===== config.mk =====
export PLATFORM = asap7
export DESIGN_NAME = instr_issue
export DESIGN_NICKNAME = d
export VERILOG_FILES = /design/src/rtl/instr_issue.sv
export SDC_FILE = /design/constraint.sdc
export NUM_CORES = 1
export LEC_CHECK = 0
export BUFFER_PORTS_ARGS = -buffer_cell BUFx4_ASAP7_75t_R
export CAP_MARGIN = 20
export CORE_UTILIZATION = 46
export CORNER = WC
export CTS_CLUSTER_DIAMETER = 40
export DETAILED_ROUTE_END_ITERATION = 12
export HOLD_SLACK_MARGIN = 6.0
export PLACE_DENSITY = 0.67
export SLEW_MARGIN = 20
export SYNTH_ARGS = -nofsm -noshare
export SYNTH_HDL_FRONTEND = slang
export SYNTH_SLANG_ARGS = --single-unit

===== constraint.sdc =====
# times in ps, capacitances in fF
create_clock -name clk1 -period 532 [get_ports clk1]
set_input_delay 79.8 -clock clk1 [delete_from_list [all_inputs] [get_ports clk1]]
set_output_delay 79.8 -clock clk1 [all_outputs]
set_load 2 [all_outputs]

===== src/rtl/instr_issue.sv =====
// Instruction issue stage: buffers 24-bit instruction words in a FIFO and issues one per cycle.
// Optional RAW hazard bubbles are enabled with the INSTR_ISSUE_HAZARD_EN macro.
module instr_issue #(
  parameter int unsigned DEPTH     = 4,
  parameter int unsigned HAZ_DEPTH = 2
) (
  input  logic        clk1,
  input  logic        rst,
  input  logic        in_valid,
  input  logic [23:0] in_word,
  output logic        in_ready,
  input  logic        out_ready,
  output logic        out_valid,
  output logic [3:0]  rs1,
  output logic [3:0]  rs2,
  output logic [3:0]  rd,
  output logic [3:0]  func,
  output logic [7:0]  addr,
  output logic [15:0] issued_cnt,
  output logic [15:0] stall_cnt
);

  localparam int unsigned PtrW = (DEPTH > 1) ? $clog2(DEPTH) : 1;
  localparam int unsigned CntW = PtrW + 1;
  localparam logic [CntW-1:0] FullCnt = CntW'(DEPTH);

  logic [23:0]     mem_q [DEPTH];
  logic [PtrW-1:0] wr_ptr_q;
  logic [PtrW-1:0] rd_ptr_q;
  logic [CntW-1:0] count_q;
  logic [23:0]     head;
  logic            push;
  logic            adv;
  logic            empty;
  logic            hazard;
  logic            issue;

  assign head     = mem_q[rd_ptr_q];
  assign empty    = (count_q == '0);
  assign in_ready = (count_q < FullCnt);
  assign push     = in_valid && in_ready;
  assign adv      = !out_valid || out_ready;
  assign issue    = adv && !empty && !hazard;

  // Storage needs no reset: only entries below count_q are ever read.
  always_ff @(posedge clk1) begin
    if (push) begin
      mem_q[wr_ptr_q] <= in_word;
    end
  end

  always_ff @(posedge clk1) begin
    if (rst) begin
      wr_ptr_q   <= '0;
      rd_ptr_q   <= '0;
      count_q    <= '0;
      out_valid  <= 1'b0;
      rs1        <= '0;
      rs2        <= '0;
      rd         <= '0;
      func       <= '0;
      addr       <= '0;
      issued_cnt <= '0;
    end else begin
      if (push) begin
        wr_ptr_q <= wr_ptr_q + PtrW'(1);
      end
      if (issue) begin
        rd_ptr_q <= rd_ptr_q + PtrW'(1);
      end
      unique case ({push, issue})
        2'b10:   count_q <= count_q + CntW'(1);
        2'b01:   count_q <= count_q - CntW'(1);
        default: count_q <= count_q;
      endcase
      if (adv) begin
        out_valid <= issue;
        if (issue) begin
          func <= head[23:20];
          rd   <= head[19:16];
          rs1  <= head[15:12];
          rs2  <= head[11:8];
          addr <= head[7:0];
          if (issued_cnt != 16'hFFFF) begin
            issued_cnt <= issued_cnt + 16'd1;
          end
        end
      end
    end
  end

`ifdef INSTR_ISSUE_HAZARD_EN
  logic [HAZ_DEPTH-1:0] hist_vld_q;
  logic [3:0]           hist_rd_q [HAZ_DEPTH];
  logic                 stall;

  always_comb begin
    hazard = 1'b0;
    for (int unsigned i = 0; i < HAZ_DEPTH; i++) begin
      if (hist_vld_q[i] && (hist_rd_q[i] == head[15:12] || hist_rd_q[i] == head[11:8])) begin
        hazard = 1'b1;
      end
    end
  end

  assign stall = adv && !empty && hazard;

  // Entry 0 is the most recent issue slot; bubbles push an invalid entry.
  always_ff @(posedge clk1) begin
    if (rst) begin
      hist_vld_q <= '0;
      for (int unsigned i = 0; i < HAZ_DEPTH; i++) begin
        hist_rd_q[i] <= '0;
      end
      stall_cnt <= '0;
    end else if (adv) begin
      hist_vld_q[0] <= issue;
      hist_rd_q[0]  <= head[19:16];
      for (int unsigned i = 1; i < HAZ_DEPTH; i++) begin
        hist_vld_q[i] <= hist_vld_q[i-1];
        hist_rd_q[i]  <= hist_rd_q[i-1];
      end
      if (stall && stall_cnt != 16'hFFFF) begin
        stall_cnt <= stall_cnt + 16'd1;
      end
    end
  end
`else
  assign hazard    = 1'b0;
  assign stall_cnt = '0;
`endif

endmodule

==> results of run 1 <==
final timing paths:
kind               endpoint  slack, ps  cells past startpoint
min reg2reg  issued_cnt[15]         85                      1
max                 addr[6]         61                      4
max reg2reg         addr[6]         61                      4
min               out_valid         12                      3
Yosys cell counts (3+ instances only):
cell | number | area share (%)
DFFHQNx1 | 144 | 45
AO21x1 | 113 | 11
NOR2x1 | 102 | 9.6
INVx1 | 84 | 4.0
BUFx2 | 74 | 5.8
NAND2x1 | 67 | 6.3
OA211x2 | 48 | 6.1
OR3x1 | 18 | 1.7
AND4x1 | 16 | 1.8
OA21x2 | 15 | 1.7
AND2x2 | 13 | 1.2
AND3x1 | 7 | 0.66
XNOR2x2 | 7 | 1.2
AOI21x1 | 4 | 0.50
OAI21x1 | 4 | 0.50
OR4x2 | 3 | 0.38
OR5x1 | 3 | 0.38
OR5x2 | 3 | 0.43
metal layers:
| layer | global-route usage (%) | part of all wire [%] |
|---|---|---|
| M2 | 18.66 | 42 |
| M3 | 15.88 | 48 |
| M7 | 0 | 0 |
| M5 | 1.691 | 2.1 |
| M4 | 2.988 | 8.3 |
| M6 | 0 | 0 |
stage by stage:
step	total power, uW	instances	worst slack (ps)	hold slack, ps	cell area, um2
2_1_floorplan	779.6	753	86.02	80.24	93.18
3_3_place_gp	838.0	864	72.92	83.74	99.11
3_5_place_dp	842.0	864	69.29	84.67	99.11
4_1_cts	1103	920	62.57	6.762	107.0
5_1_grt	1135	921	44.61	6.985	107.1
6_report	1099	921	61.09	12.22	107.1
layout make-up:
cell class	instances	area, um2
Clock buffer	26	5.132
Clock inverter	6	1.035
Fill cell	987	91.53
Inverter	84	3.718
Multi-Input combinational cell	434	41.28
Sequential cell	144	42.02
Tap cell	104	3.033
Tie cell	16	0.6998
Timing Repair Buffer	107	10.19
what timing repair did:
action / 4_1_cts / 5_1_grt
hold buffers: 24 / 1
hold endpoints to repair: 92 / 4
resized for setup: 0 / 0
worst register-to-register path: cells and delay by family, from the launching register on:
kind	cells	stage delay (ps)
AOI/OAI and AO/OA	2	165
and+or+nand+nor	1	44
buffers and inverters	1	113
DFF	1	138
registers in the layout, indices dropped and copies added (netlist names):
register    cells
count_q         3
rs1             4
wr_ptr_q        2
rs2             4
func            4
out_valid       1
issued_cnt     16
addr            8
mem_q          96
rd_ptr_q        2
rd              4
where the power goes:
part           leakage [uW]  switching, uW  internal, uW
combinational         0.795            164           199
clock                 0.116            101           161
sequential            0.425           62.6           410
total                  1.34            328           770
cell families after synthesis:
logic type / count (synthesis) / synth area share (%)
AO/OA/AOI/OAI: 184 / 19.40
XOR/XNOR: 10 / 1.749
buffers and inverters: 159 / 9.959
flip-flops: 144 / 45.38
AND/OR/NAND/NOR: 240 / 23.46
other: 1 / 0.04727
==> reports/results.ini, run 1 <==
[synth]
post_synth_num_cell_types = 28
ys_warn_count = 1
synth-async-reset-ratio_pct = 0
syn_avg_cell_area_um2 = 0.1254
yosysSeqAreaShare_pct = 45.38
yosys_most_used_dff = DFFHQNx1
syn_inst = 738
syn_area_um2 = 92.53
ys_seq_elements = 144

[route]
wl_m4_um = 142
routedLengthm2_um = 713
first_pass_iters = 3
drt_iter0_markers = 100
viasPerCell = 6.592
dr_wl_m3_um = 813
vias = 6071
drc = 0
drtAntennaViolNets = 0
detail_route.wl_per_cell_um = 1.851
routed_wl_mm = 1.705

[clock_network]
clock_sinks = 144
tritoncts = done
root_buffer = BUFx4
numCtsBuffers = 17
clk_pin_slew_ps = 23
clk_path_buf_depth = 2
insertion_delay_ps = 123
postCtsSetupBuffers = 0
cts_max_level = 4

[final_layout]
layout.cells.most_common = DFFHQNx1
final_nets = 832
antenna_cells = 0
layout_common_cells = DFFHQNx1, AO21x1, NOR2x1
syn_to_final_growth_pct = 15.76
final_layout_size_suffix_gt1_share_pct = 29.38
post-route-util_pct = 53.92

[floorplan]
pin_count = 86
die_w_um = 16.18
rows = 52
dieArea_um2 = 261.9
core-area_um2 = 198.6
die_h_um = 16.18
start_util_pct = 46.58

[timing]
finalHoldViolations = 0
rsz0062_at_grt = false
tightest_slew_ps = 235.2
fin_crit_sh_pct = 88.52
finalSetupViolCount = 0
tns_ps = 0
fin_crit_ps = 470.9
skew_ps = 8.055
fmax_mhz = 2124
slew_viol_final = 0
slew_headroom_pct = 26.50

[power_and_ir_drop]
power_leakage_uw = 1.336
peakVddDrop_mv = 3.889
power.density_mw_per_mm2 = 10260

[worst_setup_path]
worst-setup-path-type = flop to flop
cp_common_cell = OA211x2
cp-startpoint = rd_ptr_q[1]
cp_max_fo = 47
required_ps = 642
crit_buf_inv = 1
reg2reg_from = rd_ptr_q[1]
critPathMaxStageDelay_ps = 138
cp.arrival_ps = 580
cp-start-kind = flop
path_cells = INVx3 > OA211x2 > OR3x1 > OA211x2
endpoint_kind = flop
crit_slowest_cell = DFFHQNx2
critical-path-top-delay-family = compound AO/OA/AOI/OAI gates

[global_routing]
grt_remaining_overflow = 0
first_global_vias = 5779
grt_use_total_pct = 8.041
grt_max_degree = 49
grt_pass1_wl_mm = 2.763

[placed_design]
portBuffers = 69
place.gp.congestion = 0.5364
hpwl_mm = 1.098

[worst_hold_path]
hp-class = primary input to flop
worstHoldStart = out_ready

[outcome]
status = finished clean

[job]
drv_cap = 0

Note: power is estimated with default switching activity, not from simulation.
==> run 2, diff against run 1 <==
==> constraint.sdc (replaced) <==
# times in ps, capacitances in fF
create_clock -name clk1 -period 455 [get_ports clk1]
set_input_delay 68.25 -clock clk1 [delete_from_list [all_inputs] [get_ports clk1]]
set_output_delay 68.25 -clock clk1 [all_outputs]
set_load 2 [all_outputs]
==> reports/results.ini, run 2 (synthesized netlist as in run 1, its figures left out) <==
[clock_network]
cts_max_level = 4
postCtsSetupBuffers = 0
clock_sinks = 144
insertion_delay_ps = 124
root_buffer = BUFx4
clk_pin_slew_ps = 23
clk_path_buf_depth = 2
numCtsBuffers = 17
tritoncts = done

[floorplan]
core-area_um2 = 198.6
start_util_pct = 46.58
die_h_um = 16.18
die_w_um = 16.18
dieArea_um2 = 261.9
pin_count = 86
rows = 52

[final_layout]
largest-register = mem_q
layout_common_cells = DFFHQNx1, AO21x1, NOR2x1
layout.cells.most_common = DFFHQNx1
antenna_cells = 0
top_regs = mem_q (96), issued_cnt (16), addr (8)
post-route-util_pct = 55.33
largest_register_ffs = 96
multi_input_area_um2 = 41.28
final_nets = 850
final_layout_size_suffix_gt1_share_pct = 30.90
syn_to_final_growth_pct = 18.78
fillers = 1025
fin_cells = 939
seqCellArea_um2 = 42.02

[job]
drv_cap = 0

[power_and_ir_drop]
peakVddDrop_mv = 4.109
pwr-share-seq_pct = 40.0
internal_power_uw = 980.1
switching_share_pct = 28.04
p_comb_share_pct = 32.0
power.density_mw_per_mm2 = 12410
power_leakage_uw = 1.408
p_clk_share_pct = 28.0
p_switching_uw = 382.5

[timing]
slew_headroom_pct = 50.24
fin_crit_sh_pct = 96.99
tightest_slew_ps = 159.2
finalSetupViolCount = 0
whs_ps = 18.22
tns_ps = 0
finalHoldViolations = 0
skew_ps = 7.484
fmax_mhz = 2266
fin_crit_ps = 441.3
rsz0062_at_grt = false
slew_viol_final = 0

[outcome]
status = finished clean

[placed_design]
hpwl_mm = 1.098
portBuffers = 69
placedCellCount = 877
place.gp.congestion = 0.5434

[global_routing]
grt_use_total_pct = 8.047
grt_remaining_overflow = 0
grt_pass1_wl_mm = 2.738
first_global_vias = 5949
grt_max_degree = 49

[route]
routedLengthm2_um = 694
wl_m4_um = 147
drc = 0
vias = 6139
drt_iter0_markers = 101
detail_route.wl_per_cell_um = 1.804
drtAntennaViolNets = 0
routed_wl_mm = 1.694
first_pass_iters = 3
dr_wl_m3_um = 805
viasPerCell = 6.538

[worst_setup_path]
cp_max_fo = 7
r2r_setup_slack_ps = 14
cp.arrival_ps = 540
worst-setup-path-type = flop to flop
cp-start-kind = flop
required_ps = 554
endpoint_kind = flop

[worst_hold_path]
hp-class = primary input to flop

-- run 2: cell count changes in the layout (fill, tap and decap cells not counted) --
cell	previous run	this run
BUFx6f	2	4
INVx3	2	4
INVx5	2	0
BUFx3	1	3
BUFx2	31	45
CKINVDCx5p33	2	0
BUFx24	1	6
BUFx5	5	2
BUFx4f	2	0
BUFx10	21	23
-- run 2: final timing paths --
| path | from | to | cells past startpoint |
|---|---|---|---|
| hold / removal | in_word[18] | mem_q[3][18] | 3 |
| setup reg to reg | issued_cnt[4] | issued_cnt[15] | 5 |
| hold reg to reg | issued_cnt[15] | issued_cnt[15] | 1 |
| setup / recovery | issued_cnt[4] | issued_cnt[15] | 5 |
-- run 2: area by class of cell --
class	instances	area share, %
Multi-Input combinational cell	434	37.56
Timing Repair Buffer	125	10.75
Tap cell	104	2.759
Sequential cell	144	38.23
Tie cell	16	0.6368
Clock inverter	4	0.3051
Clock buffer	28	6.381
Inverter	84	3.383
-- run 2: routing by layer --
layer | share of wire [%] | global-route usage [%]
M6 | 0 | 0
M2 | 41 | 18.02
M5 | 2.7 | 2.498
M7 | 0 | 0
M3 | 48 | 15.90
M4 | 8.7 | 2.913
-- run 2: power by group through the flow --
stage	Clock (uW)	Combinational, uW	Sequential (uW)
global placement	0	428	554
floorplan	0	359	552
CTS	385	438	546
detailed placement	0	432	556
global route	394	462	552
finish	382	437	546
-- run 2: timing repair --
item,in CTS,in global routing
hold endpoints to repair,102,0
resized for setup,0,0
endpoints found under the setup margin,0,0
hold buffers,28,0
-- run 2: per-stage QoR --
| stage | setup slack, ps | total power, uW | cell area (um2) |
|---|---|---|---|
| floorplan | 9.019 | 911.3 | 93.18 |
| global placement | 22.38 | 982.3 | 100.1 |
| detailed placement | 16.07 | 987.9 | 100.1 |
| CTS | 14.53 | 1369 | 109.5 |
| global route | 3.820 | 1408 | 109.9 |
| finish | 13.71 | 1364 | 109.9 |
-- run 2: worst max-delay path, stage by stage (launching register included) --
cell,delay (ps)
DFFHQNx1,81
OR5x1,92
OR3x2,73
OR5x1,90
OR3x1,58
AOI21x1,21
==> run 3, diff against run 2 <==
--- a/config.mk
+++ b/config.mk
@@ -7,6 +7,7 @@
 export LEC_CHECK = 0
 export BUFFER_PORTS_ARGS = -buffer_cell BUFx4_ASAP7_75t_R
 export CAP_MARGIN = 20
+export CORE_ASPECT_RATIO = 0.8
 export CORE_UTILIZATION = 46
 export CORNER = WC
 export CTS_CLUSTER_DIAMETER = 40
==> reports/results.ini, run 3 (synthesized netlist as in run 1, its figures left out) <==
[worst_setup_path]
path_cells = OR5x1 > OR3x2 > OR5x2 > OAI21x1 > AND3x2
worst-setup-path-type = flop to flop
cp-start-kind = flop
cp.arrival_ps = 540
cp_max_fo = 7
critPathMaxStageDelay_ps = 101
crit_slowest_cell = OR5x2
required_ps = 555
endpoint_kind = flop

[final_layout]
largest_register_ffs = 96
layout_common_cells = DFFHQNx1, AO21x1, NOR2x1
syn_to_final_growth_pct = 16.33
antenna_cells = 0
layout.cells.most_common = DFFHQNx1
largest-register = mem_q
final_layout_size_suffix_gt1_share_pct = 30.65
final_nets = 848
fillers = 986
top_regs = mem_q (96), issued_cnt (16), addr (8)
multi_input_area_um2 = 41.28
seqCellArea_um2 = 42.02
post-route-util_pct = 54.77
fin_cells = 924

[placed_design]
place.gp.congestion = 0.5548
hpwl_mm = 1.135
portBuffers = 69
placedCellCount = 866

[timing]
fmax_mhz = 2271
slew_viol_final = 0
rsz0062_at_grt = false
tightest_slew_ps = 168.6
finalHoldViolations = 0
whs_ps = 11.74
fin_crit_ps = 440.4
slew_headroom_pct = 47.31
skew_ps = 7.421
finalSetupViolCount = 0
tns_ps = 0
fin_crit_sh_pct = 96.79

[power_and_ir_drop]
p_switching_uw = 377.0
internal_power_uw = 913.5
total_power_uw = 1292
p_clk_share_pct = 24.0
pwr-share-seq_pct = 42.2
switching_share_pct = 29.18
power.density_mw_per_mm2 = 12000
p_comb_share_pct = 33.8
peakVddDrop_mv = 4.228
power_leakage_uw = 1.360

[floorplan]
rows = 46
dieArea_um2 = 262.2
start_util_pct = 47.08
die_h_um = 14.69
die_w_um = 17.86
pin_count = 86
core-area_um2 = 196.5

[route]
detail_route.wl_per_cell_um = 1.871
viasPerCell = 6.729
vias = 6218
drc = 0
routed_wl_mm = 1.729
drtAntennaViolNets = 0
first_pass_iters = 4
drt_iter0_markers = 66

[clock_network]
clk_path_buf_depth = 2
hold_buffers = 27
insertion_delay_ps = 123
postCtsSetupBuffers = 0
clock_sinks = 144
root_buffer = BUFx4
tritoncts = done
cts_resized = 0
numCtsBuffers = 17
clk_pin_slew_ps = 23
cts_max_level = 4

[job]
drv_cap = 0

[global_routing]
grt_pass1_wl_mm = 2.808
grt_use_total_pct = 8.264
grt_remaining_overflow = 0
first_global_vias = 5891
grt_max_degree = 49

[outcome]
status = finished clean

[worst_hold_path]
hp-class = primary input to flop

-- run 3: changes by cell type in the layout (fill, tap and decap cells not counted), sizes merged --
cell	delta
BUF	-4
INV	+1
-- run 3: worst max-delay path: cells and delay by family, from the launching register on --
kind,cells,cell delay [ps]
simple gates,4,311
compound gates,1,23
flops,1,82
-- run 3: final timing paths --
kind | start | end | slack (ps) | cells past startpoint
worst max-delay path | issued_cnt[4] | issued_cnt[10] | 15 | 5
worst min-delay path | rst | rd_ptr_q[0] | 12 | 4
worst max register to register | issued_cnt[4] | issued_cnt[10] | 15 | 5
worst min register to register | issued_cnt[15] | issued_cnt[15] | 85 | 1
-- run 3: final cells by class --
type / instances / share of cell area, %
tie cells: 16 / 0.6502
clock inverters: 5 / 0.3387
multi-input cells: 434 / 38.35
inverters: 84 / 3.454
well taps: 92 / 2.493
clock buffers: 26 / 5.026
flip-flops and latches: 144 / 39.04
repair buffers: 123 / 10.65
-- run 3: power by group through the flow --
stage | clock network [uW] | logic, uW | registers, uW
2_1_floorplan | 0 | 359 | 552
3_3_place_gp | 0 | 429 | 554
3_5_place_dp | 0 | 434 | 556
4_1_cts | 313 | 439 | 546
5_1_grt | 323 | 463 | 552
6_report | 310 | 437 | 546
-- run 3: layer usage --
layer | wire length [um] | up-vias | GRT usage (%)
M7 | 0 | - | 0
M2 | 703 | 3309 | 18.72
M6 | 0 | 0 | 0
M4 | 140 | 71 | 3.086
M5 | 56 | 0 | 2.218
M3 | 829 | 307 | 16.29
M1 | - | 2531 | -
-- run 3: metrics by stage --
step / area, um2 / setup slack, ps
after floorplan: 93.18 / 9.019
after global placement: 99.89 / 22.82
after detailed placement: 99.89 / 16.47
final: 107.6 / 14.63
after global routing: 107.6 / 2.847
after CTS: 107.6 / 15.80
